[src/rtl/netbus_arb3.sv]
`default_nettype none
// +--------------------------------------------------------------------------+
// | netbus_arb3 - packet-aware 3:1 round-robin NetBus arbiter, registered out |
// | Revision 1.0                                                             |
// +--------------------------------------------------------------------------+
module netbus_arb3 #(
    parameter  int DATA_WIDTH = 4,
    localparam int W          = DATA_WIDTH * 9 + 14
) (
    input  logic         CLK,
    input  logic         RSTN,
    input  logic [W-1:0] DATA0,
    input  logic [W-1:0] DATA1,
    input  logic [W-1:0] DATA2,
    input  logic         VALID0,
    input  logic         VALID1,
    input  logic         VALID2,
    output logic         READY0,
    output logic         READY1,
    output logic         READY2,
    output logic         WCLK,
    output logic [W-1:0] WDATA,
    output logic         WVALID,
    input  logic         WREADY,
    output logic [1:0]   GRANT,
    output logic         BUSY
);

    typedef enum logic [0:0] {
        S_IDLE = 1'b0,
        S_LOCK = 1'b1
    } state_t;

    localparam logic [1:0] NO_OWNER = 2'd3;

    state_t       state_q, state_d;
    logic [1:0]   grant_q, grant_d;
    logic [1:0]   last_q, last_d;
    logic [W-1:0] wdata_q, wdata_d;
    logic         wvalid_q, wvalid_d;

    logic [2:0]   valid_vec;
    logic         space;
    logic         owner_valid;
    logic [W-1:0] owner_data;
    logic         accept;
    logic [1:0]   cand1, cand2, pick;
    logic         pick_valid;

    function automatic logic [1:0] inc3(input logic [1:0] p);
        return (p == 2'd2) ? 2'd0 : p + 2'd1;
    endfunction

    assign valid_vec = {VALID2, VALID1, VALID0};
    assign space     = !wvalid_q || WREADY;

    // grant_q is NO_OWNER while idle, so no port sees ready outside LOCK.
    assign READY0 = (grant_q == 2'd0) && space;
    assign READY1 = (grant_q == 2'd1) && space;
    assign READY2 = (grant_q == 2'd2) && space;

    always_comb begin
        owner_valid = 1'b0;
        owner_data  = '0;
        case (grant_q)
            2'd0:    begin owner_valid = VALID0; owner_data = DATA0; end
            2'd1:    begin owner_valid = VALID1; owner_data = DATA1; end
            2'd2:    begin owner_valid = VALID2; owner_data = DATA2; end
            default: ;
        endcase
    end

    assign accept = (state_q == S_LOCK) && owner_valid && space;

    // The port that finished last is searched last.
    always_comb begin
        cand1      = inc3(last_q);
        cand2      = inc3(cand1);
        pick       = cand1;
        pick_valid = 1'b1;
        if (valid_vec[cand1]) begin
            pick = cand1;
        end else if (valid_vec[cand2]) begin
            pick = cand2;
        end else if (valid_vec[last_q]) begin
            pick = last_q;
        end else begin
            pick_valid = 1'b0;
        end
    end

    always_comb begin
        state_d = state_q;
        grant_d = grant_q;
        last_d  = last_q;
        case (state_q)
            S_IDLE: begin
                if (pick_valid) begin
                    state_d = S_LOCK;
                    grant_d = pick;
                    last_d  = pick;
                end
            end
            S_LOCK: begin
                if (accept && owner_data[W-1]) begin
                    state_d = S_IDLE;
                    grant_d = NO_OWNER;
                end
            end
            default: begin
                state_d = S_IDLE;
                grant_d = NO_OWNER;
            end
        endcase
    end

    always_comb begin
        wdata_d  = wdata_q;
        wvalid_d = wvalid_q;
        if (accept) begin
            wdata_d  = owner_data;
            wvalid_d = 1'b1;
        end else if (WREADY) begin
            wvalid_d = 1'b0;
        end
    end

    always_ff @(posedge CLK or negedge RSTN) begin
        if (!RSTN) begin
            state_q  <= S_IDLE;
            grant_q  <= NO_OWNER;
            last_q   <= 2'd2;
            wdata_q  <= '0;
            wvalid_q <= 1'b0;
        end else begin
            state_q  <= state_d;
            grant_q  <= grant_d;
            last_q   <= last_d;
            wdata_q  <= wdata_d;
            wvalid_q <= wvalid_d;
        end
    end

    assign WCLK   = CLK;
    assign WDATA  = wdata_q;
    assign WVALID = wvalid_q;
    assign GRANT  = grant_q;
    assign BUSY   = (grant_q != NO_OWNER);

endmodule
`default_nettype wire
[config.mk]
export PLATFORM = asap7
export DESIGN_NAME = netbus_arb3
export DESIGN_NICKNAME = d
export VERILOG_FILES = /design/src/rtl/netbus_arb3.sv
export SDC_FILE = /design/constraint.sdc
export NUM_CORES = 1
export LEC_CHECK = 0
export ABC_AREA = 0
export BUFFER_PORTS_ARGS = -buffer_cell BUFx2_ASAP7_75t_R
export CORE_AREA = 1.5 1.5 12.2 12.4
export CORNER = TC
export CTS_BUF_LIST = BUFx4_ASAP7_75t_R BUFx8_ASAP7_75t_R
export CTS_CLUSTER_SIZE = 30
export DETAILED_ROUTE_END_ITERATION = 12
export DIE_AREA = 0 0 13.7 13.9
export HOLD_SLACK_MARGIN = 2.0
export PLACE_DENSITY = 0.8
export SYNTH_ARGS = -nofsm -noshare
export SYNTH_HDL_FRONTEND = slang
export SYNTH_SLANG_ARGS = --single-unit
[constraint.sdc]
# times in ps, capacitances in fF
create_clock -name CLK -period 280 [get_ports CLK]
set_clock_uncertainty 5 [all_clocks]
set_input_delay 28 -clock CLK [delete_from_list [all_inputs] [get_ports CLK]]
set_output_delay 28 -clock CLK [all_outputs]
set_load 5 [all_outputs]
==> results of run 1 <==
==> final cells by class <==
| class | instances | area share (%) |
|---|---|---|
| Multi-Input combinational cell | 229 | 27.33 |
| Tie cell | 56 | 2.404 |
| Timing Repair Buffer | 561 | 43.89 |
| Inverter | 56 | 2.433 |
| Sequential cell | 56 | 20.84 |
| Tap cell | 78 | 2.232 |
| Clock buffer | 9 | 0.8729 |
==> cell usage after synthesis <==
| cell type | n | area (um^2) |
|---|---|---|
| INVx1 | 55 | 2.406 |
| OAI21x1 | 2 | 0.2333 |
| OA211x2 | 1 | 0.1166 |
| AOI22x1 | 4 | 0.5832 |
| DFFASRHQNx1 | 56 | 21.23 |
| OR3x1 | 1 | 0.08748 |
| INVx2 | 1 | 0.05832 |
| NAND2x1 | 2 | 0.1750 |
| BUFx3 | 6 | 0.5249 |
| NOR2x1 | 2 | 0.1750 |
| AND4x1 | 1 | 0.1021 |
| AO21x1 | 51 | 4.461 |
| TIEHIx1 | 1 | 0.04374 |
| AND2x2 | 52 | 4.549 |
| BUFx2 | 26 | 1.895 |
| BUFx6f | 3 | 0.4374 |
| AOI21x1 | 52 | 6.065 |
| OA21x2 | 2 | 0.2041 |
| OR2x2 | 3 | 0.2624 |
| AO22x1 | 1 | 0.1312 |
| AOI221x1 | 50 | 10.21 |
| AND3x1 | 5 | 0.4374 |
==> cells by family after synthesis <==
kind of cell	synth area share, %
AO/OA/AOI/OAI	40.46
buffers and inverters	9.786
flip-flops	39.03
AND/OR/NAND/NOR	10.64
other	0.08043
==> flip-flops by register name, indices dropped and copies added (netlist names) <==
register	count
GRANT	2
WDATA	50
state_q	1
WVALID	1
last_q	2
==> path summary, 6_finish.rpt <==
path,from,end,cells past startpoint
setup / recovery,GRANT[0],WDATA[49],7
hold / removal,RSTN,WDATA[19],5
setup reg to reg,GRANT[0],WDATA[49],7
hold reg to reg,WDATA[23],WDATA[23],1
max in group asynchronous,RSTN,GRANT[0],5
min in group CLK,DATA2[8],WDATA[8],6
==> metrics by stage <==
step	worst slack [ps]	power [W]	utilization, %	TNS (ps)
5_1_grt	-36.16	0.0004952	90.95	-1136
2_1_floorplan	25.52	0.0002362	-	0
4_1_cts	-12.27	0.0004350	80.29	-266.5
3_3_place_gp	1.251	0.0002809	66.08	0
6_report	-23.20	0.0004868	90.95	-728.4
3_5_place_dp	-5.136	0.0002816	66.08	-46.87
==> routing by layer <==
metal  up-vias  wire length (um)  track usage (%)
M7           -                 5                0
M6           2                 0                0
M5           2               250            7.176
M4         198               370            4.492
M3         831              1418            26.11
M2        3647               645            22.91
M1        2440                 -                -
==> critical path, delay by kind of cell (launching register included) <==
| kind | cells | cell delay, ps |
|---|---|---|
| buf+inv | 2 | 65 |
| flops | 1 | 79 |
| simple gates | 1 | 19 |
| compound gates | 4 | 101 |
==> where the power goes <==
part / leakage [nW] / switching, W / internal [W]
Clock: 1.02 / 0.0000879 / 0.0000558
Sequential: 11.6 / 0.00000000000000000000662 / 0.000199
Combinational: 90.8 / 0.0000535 / 0.0000903
Total: 103 / 0.000141 / 0.000345
==> timing repair <==
action,4_1_cts,5_1_grt
endpoints found under the hold margin,83,49
endpoints found under the setup margin,14,58
setup buffers,14,0
hold buffers,149,159
gates cloned,10,0
pin swaps,0,3
resized for setup,31,5
==> impl_metrics.json, run 1 <==
{
  "outcome": "finished, violations left",
  "violations": "setup timing",
  "rsz0062_at_grt": "true",
  "slew_headroom_pct": 54.78,
  "whs_ps": 5.046,
  "clock_latency_ps": 83,
  "grt_usage_pct": 12.39,
  "layout_common_cells": "BUFx2 (516), DFFASRHQNx1 (56), TIEHIx1 (56)",
  "place_congestion": 0.5336,
  "syn_area_um2": 54.38,
  "drt_iter0_markers": 110,
  "maxSlewViolCount": 0,
  "finalSetupViolations": 56,
  "finalHoldViolations": 0,
  "syn_avg_cell_area_um2": 0.1443,
  "placed_area_um2": 74.02,
  "max-vdd-ir-drop_mv": 4.855,
  "grt_pass1_wl_um": 3014,
  "multi_input_area_um2": 27.85,
  "arrival_ps": 361,
  "finalInstanceArea_um2": 101.9,
  "ys_types": 22,
  "grt.overflow.total": 0,
  "dr.pass1.iters": 4,
  "viasPerCell": 6.813,
  "ys_ff_latch": 56,
  "start_kind": "flip-flop",
  "route.vias.total": 7120,
  "cts_tree": "done",
  "drive_gt1_share_pct": 65.15,
  "yosysWarningCount": 1,
  "ff_latch_area_um2": 21.23,
  "die_x_um": 13.70,
  "routed_wl_um": 2690,
  "p_leak_nw": 103.3,
  "n_fill_cell": 358,
  "die_h_um": 13.90,
  "portBuffers": 213,
  "crit_path_max_incr_delay_ps": 79,
  "core_um2": 112.0,
  "num_rows": 39,
  "seq_area_frac_synth_pct": 39.03,
  "initial_core_util_pct": 48.55,
  "final_common_cell": "BUFx2",
  "die-area_um2": 190.4,
  "dp_hpwl_um": 1242,
  "nets": 1125,
  "worstPathCellList": "BUFx6f -> AND2x4 -> AO21x1 -> AOI22x1 -> BUFx10 -> AOI221x1 -> AOI21x1",
  "fmax_mhz": 3298,
  "fin_crit_ps": 303.2,
  "grt_pass1_vias": 5834,
  "maxCapViolations": 0,
  "diodes": 0,
  "rrSetupSlack_ps": -23,
  "critPathKind": "reg -> reg",
  "cp_max_fo": 29,
  "ant_nets": 0,
  "fin_crit_sh_pct": 108.3,
  "drc": 0,
  "power.density_mw_per_mm2": 4777,
  "cpMaxStageDelayCell": "DFFASRHQNx1",
  "stdcell_count": 1045,
  "path_clk_slew_ps": 31,
  "cp-end-kind": "flip-flop",
  "fin_ws_ps": -23.20,
  "required_ps": 338,
  "min_path_type": "in -> async",
  "grt_start_max_net_pins": 31,
  "synthCells": 377,
  "wl_per_cell_um": 2.574,
  "place_inst": 706,
  "syn2layout_area_growth_pct": 87.35,
  "tightest_slew_ps": 144.7,
  "io_pins": 214
}
Note: power is estimated with default switching activity, not from simulation.
==> run 2, diff against run 1 <==
--- a/config.mk
+++ b/config.mk
@@ -7,12 +7,12 @@
 export LEC_CHECK = 0
 export ABC_AREA = 0
 export BUFFER_PORTS_ARGS = -buffer_cell BUFx2_ASAP7_75t_R
-export CORE_AREA = 1.5 1.5 12.2 12.4
+export CORE_AREA = 1.5 1.5 9.6 15.8
 export CORNER = TC
 export CTS_BUF_LIST = BUFx4_ASAP7_75t_R BUFx8_ASAP7_75t_R
 export CTS_CLUSTER_SIZE = 30
 export DETAILED_ROUTE_END_ITERATION = 12
-export DIE_AREA = 0 0 13.7 13.9
+export DIE_AREA = 0 0 11.1 17.3
 export HOLD_SLACK_MARGIN = 2.0
 export PLACE_DENSITY = 0.8
 export SYNTH_ARGS = -nofsm -noshare
==> run 2 against run 1 <==
Net effect: the flow still finishes with violations (setup timing); combinational power hardly changed; power is 5.5% higher; fmax is 1.4% lower; first-iteration DRC count is 64% higher; critical endpoint is now WDATA[39]; utilization is 1.4 points higher; via count is 4.3% higher; largest cell class unchanged; sequential cell count stayed put; clock power is 17% higher; count of clock-buffer cells in the layout is 3 higher.
==> impl_metrics.json, run 2 (synthesis results as in run 1) <==
{
  "outcome": "finished, violations left",
  "violations": "setup timing",
  "syn2layout_area_growth_pct": 91.82,
  "die_x_um": 11.10,
  "nets": 1138,
  "grt_usage_pct": 12.00,
  "route.vias.total": 7428,
  "finalSetupViolations": 59,
  "fin_crit_sh_pct": 109.8,
  "grt_pass1_vias": 5865,
  "tightest_slew_ps": 153.0,
  "path_clk_slew_ps": 31,
  "place_inst": 736,
  "final_common_cell": "BUFx2",
  "fin_ws_ps": -27.51,
  "required_ps": 340,
  "arrival_ps": 368,
  "diodes": 0,
  "die_h_um": 17.30,
  "slew_headroom_pct": 52.19,
  "drt_iter0_markers": 180,
  "layout_common_cells": "BUFx2 (518), DFFASRHQNx1 (56), TIEHIx1 (56)",
  "maxCapViolations": 0,
  "maxSlewViolCount": 0,
  "clock_latency_ps": 83,
  "initial_core_util_pct": 48.14,
  "start_kind": "flip-flop",
  "critPathKind": "reg -> reg",
  "core_um2": 113.0,
  "fmax_mhz": 3252,
  "grt_pass1_wl_um": 2936,
  "io_pins": 214,
  "p_leak_nw": 107.0,
  "dr.pass1.iters": 4,
  "num_rows": 52,
  "max-vdd-ir-drop_mv": 3.195,
  "dp_hpwl_um": 1289,
  "routed_wl_um": 2807,
  "place_congestion": 0.5734,
  "rsz0062_at_grt": "true",
  "die-area_um2": 192.0,
  "cp_max_fo": 7,
  "placed_area_um2": 75.19,
  "stdcell_count": 1087,
  "cts_tree": "done",
  "grt.overflow.total": 0,
  "drc": 0,
  "finalHoldViolations": 0,
  "final_util_pct": 92.35,
  "largest_reg_flops": 50,
  "cp-end-kind": "flip-flop",
  "ant_nets": 0,
  "viasPerCell": 6.833,
  "wl_per_cell_um": 2.582,
  "finalInstanceArea_um2": 104.3,
  "grt_start_max_net_pins": 53,
  "min_path_type": "in -> async",
  "drive_gt1_share_pct": 65.72,
  "portBuffers": 213,
  "fin_crit_ps": 307.5,
  "power.density_mw_per_mm2": 4921
}
==> run 2: changes by cell type in the layout (fill, tap and decap cells not counted), sizes merged <==
| cell | before | now |
|---|---|---|
| BUF | 570 | 586 |
==> run 2: worst max-delay path, stage by stage, from the launching register on <==
cell and delay, ps:
DFFASRHQNx1 72, BUFx6f 28, INVx5 9, BUFx3 20, AO21x1 24, AOI22x1 22, BUFx6f 31, BUFx24 31
AOI221x1 18, AOI21x1 21
==> run 2: final timing paths <==
check	cells after the start	to	slack, ps	start
hold reg to reg	1	WDATA[48]	52	WDATA[48]
max in group asynchronous	5	GRANT[0]	169	RSTN
min in group CLK	6	WDATA[48]	9	DATA0[48]
setup / recovery	9	WDATA[39]	-28	GRANT[0]
hold / removal	5	WDATA[3]	0.3	RSTN
setup reg to reg	9	WDATA[39]	-28	GRANT[0]
==> run 2: final cells by class <==
cell class                 instances  area (um^2)
timing repair buffer             574        46.03
multi-input combinational        229        27.79
sequential                        56        21.23
fill                             291        8.646
tap                              104        3.033
inverter                          56        2.522
tie                               56        2.449
clock buffer                      12        1.268
==> run 2: timing repair <==
action | in CTS | in global routing
resized for setup | 24 | 11
endpoints found under the hold margin | 87 | 50
setup buffers | 6 | 11
pin swaps | 5 | 5
setup endpoints to repair | 5 | 58
gates cloned | 3 | 9
hold buffers | 153 | 158
==> run 2: report_power, final <==
group	internal (W)	switching, W
logic	0.0000907	0.0000540
registers	0.000199	0.00000000000000000000674
clock network	0.0000799	0.0000896
==> run 2: layer usage <==
metal	track usage, %	up-vias	wire length [um]
M4	5.335	218	395
M3	26.61	927	1506
M6	0	0	0
M2	20.65	3814	656
M5	5.630	0	248
M7	0	-	0
M1	-	2469	-
==> run 2: through the flow <==
stage,TNS (ps),power (W),hold WS [ps],setup slack [ps]
final,-1049,0.0005134,0.3153,-27.51
after global routing,-1209,0.0005223,2.744,-30.75
after CTS,-427.0,0.0004608,-22.61,-13.62
after detailed placement,0,0.0002814,46.14,5.227
after global placement,0,0.0002807,46.14,9.929
after floorplan,0,0.0002362,-3.668,25.52
==> run 3, diff against run 2 <==
--- a/config.mk
+++ b/config.mk
@@ -15,6 +15,7 @@
 export DIE_AREA = 0 0 11.1 17.3
 export HOLD_SLACK_MARGIN = 2.0
 export PLACE_DENSITY = 0.8
+export RECOVER_POWER = 25
 export SYNTH_ARGS = -nofsm -noshare
 export SYNTH_HDL_FRONTEND = slang
 export SYNTH_SLANG_ARGS = --single-unit
==> run 3 against run 2 <==
Net effect: the flow still finishes with violations (setup timing); worst setup slack about the same; sequential power about the same; first-iteration DRC count decreased by 0.56%; utilization decreased by 0.065 points; fmax about the same; count of clock-buffer cells in the layout unchanged; largest power group unchanged; highest routed layer unchanged.
==> impl_metrics.json, run 3 (synthesis results as in run 1) <==
{
  "grt.overflow.total": 0,
  "syn2layout_area_growth_pct": 91.69,
  "tightest_slew_ps": 153.0,
  "required_ps": 340,
  "worst_path_most_repeated_cell": "BUFx6f",
  "p_leak_nw": 106.9,
  "diodes": 0,
  "worstPathCellList": "BUFx6f -> INVx5 -> BUFx3 -> AO21x1 -> AOI22x1 -> BUFx6f -> BUFx24 -> AOI221x1 -> AOI21x1",
  "finalSetupViolations": 59,
  "rsz0062_at_grt": "true",
  "max-vdd-ir-drop_mv": 3.197,
  "initial_core_util_pct": 48.14,
  "startpoint": "GRANT[0]",
  "viasPerCell": 6.849,
  "ant_nets": 0,
  "fmax_mhz": 3252,
  "violations": "setup timing",
  "grt_start_max_net_pins": 53,
  "largest_reg_flops": 50,
  "portBuffers": 213,
  "critPathKind": "reg -> reg",
  "grt_pass1_wl_um": 2936,
  "grt-busiest-layer": "M3",
  "num_rows": 52,
  "slew_headroom_pct": 52.19,
  "grt_util_m3_pct": 26.61,
  "die_x_um": 11.10,
  "nets": 1138,
  "drt_iter0_markers": 179,
  "final_common_cell": "BUFx2",
  "holdPathStages": 6,
  "rr_worst_depth": 9,
  "route.vias.total": 7445,
  "timing.rr.end": "WDATA[39]",
  "place_congestion": 0.5734,
  "crit_family": "buffers and inverters",
  "grt_pass1_vias": 5865,
  "fin_crit_sh_pct": 109.8,
  "cpMaxStageDelayCell": "DFFASRHQNx1",
  "power.density_mw_per_mm2": 4922,
  "path_clk_slew_ps": 31,
  "cp-end-kind": "flip-flop",
  "path_buf_inv": 5,
  "m4_usage_pct": 5.335,
  "drive_gt1_share_pct": 65.72,
  "cp_max_fo": 7,
  "core_um2": 113.0,
  "arrival_ps": 368,
  "cts_tree": "done",
  "place_inst": 736,
  "fin_ws_ps": -27.51,
  "routed_wl_um": 2809,
  "wl_per_cell_um": 2.584,
  "io_pins": 214,
  "grt_use_m2_pct": 20.65,
  "clock_latency_ps": 83,
  "stdcell_count": 1087,
  "dr.pass1.iters": 5,
  "die_h_um": 17.30,
  "outcome": "finished, violations left",
  "finalHoldViolations": 0,
  "die-area_um2": 192.0,
  "min_to": "WDATA[48]",
  "min_path_type": "in -> reg",
  "n_fill_cell": 293,
  "rrSetupSlack_ps": -28,
  "drc": 0,
  "total_power_w": 0.0005131,
  "maxCapViolations": 0,
  "hold_path.startpoint": "DATA0[48]",
  "maxSlewViolCount": 0,
  "start_kind": "flip-flop",
  "crit_path_max_incr_delay_ps": 72,
  "dp_hpwl_um": 1289,
  "r2r-start": "GRANT[0]",
  "whs_ps": 8.882,
  "grt_usage_pct": 12.00,
  "fin_crit_ps": 307.5,
  "layout_common_cells": "BUFx2 (519), DFFASRHQNx1 (56), TIEHIx1 (56)"
}
[run 3: through the flow]
stage | util [%] | setup WS, ps | TNS, ps | instance area [um^2]
after floorplan | - | 25.52 | 0 | 56.79
after global placement | 66.56 | 9.929 | 0 | 75.19
after detailed placement | 66.56 | 5.227 | 0 | 75.19
after CTS | 79.03 | -13.62 | -427.0 | 89.27
after global routing | 92.28 | -30.75 | -1209 | 104.2
final | 92.28 | -27.51 | -1052 | 104.2
[run 3: repair_timing]
item,4_1_cts,5_1_grt
pin swaps,5,5
endpoints found under the setup margin,5,58
gates resized for setup,24,11
endpoints found under the hold margin,87,50
setup buffers,6,11
cloned,3,9
hold buffers,153,158
[run 3: worst max path at each step]
stage	to	depth (start not counted)
2_1_floorplan	WDATA[49]	7
3_3_place_gp	WDATA[8]	6
3_5_place_dp	WDATA[34]	7
4_1_cts	READY1	5
5_1_grt	WDATA[39]	9
6_report	WDATA[39]	9
[run 3: cell type report]
cell class	instances	area (um^2)	area share, %
inverters	56	2.522	2.420
multi-input cells	229	27.79	26.66
repair buffers	574	45.96	44.08
tie cells	56	2.449	2.350
well taps	104	3.033	2.909
clock buffers	12	1.268	1.217
flip-flops and latches	56	21.23	20.36
[run 3: layer usage]
metal  part of all wire [%]  routed length [um]  vias to the layer above
M1                        -                   -                     2469
M2                       23                 656                     3814
M3                       54                1507                      938
M4                       14                 398                      224
M5                      8.8                 248                        0
M6                        0                   0                        0
M7                        0                   0                        -
[run 3: report_power, final]
part           leakage, nW  internal, W              switching (W)
logic                 93.8    0.0000903                  0.0000539
registers             11.6     0.000199  0.00000000000000000000674
clock network         1.50    0.0000799                  0.0000897
total                  107     0.000369                   0.000144
[run 3: tightest hold or removal path: cells and delay by family]
kind                   cells  cell delay [ps]
AO/OA/AOI/OAI              3               37
AND/OR/NAND/NOR            1               18
buffers and inverters      2               34
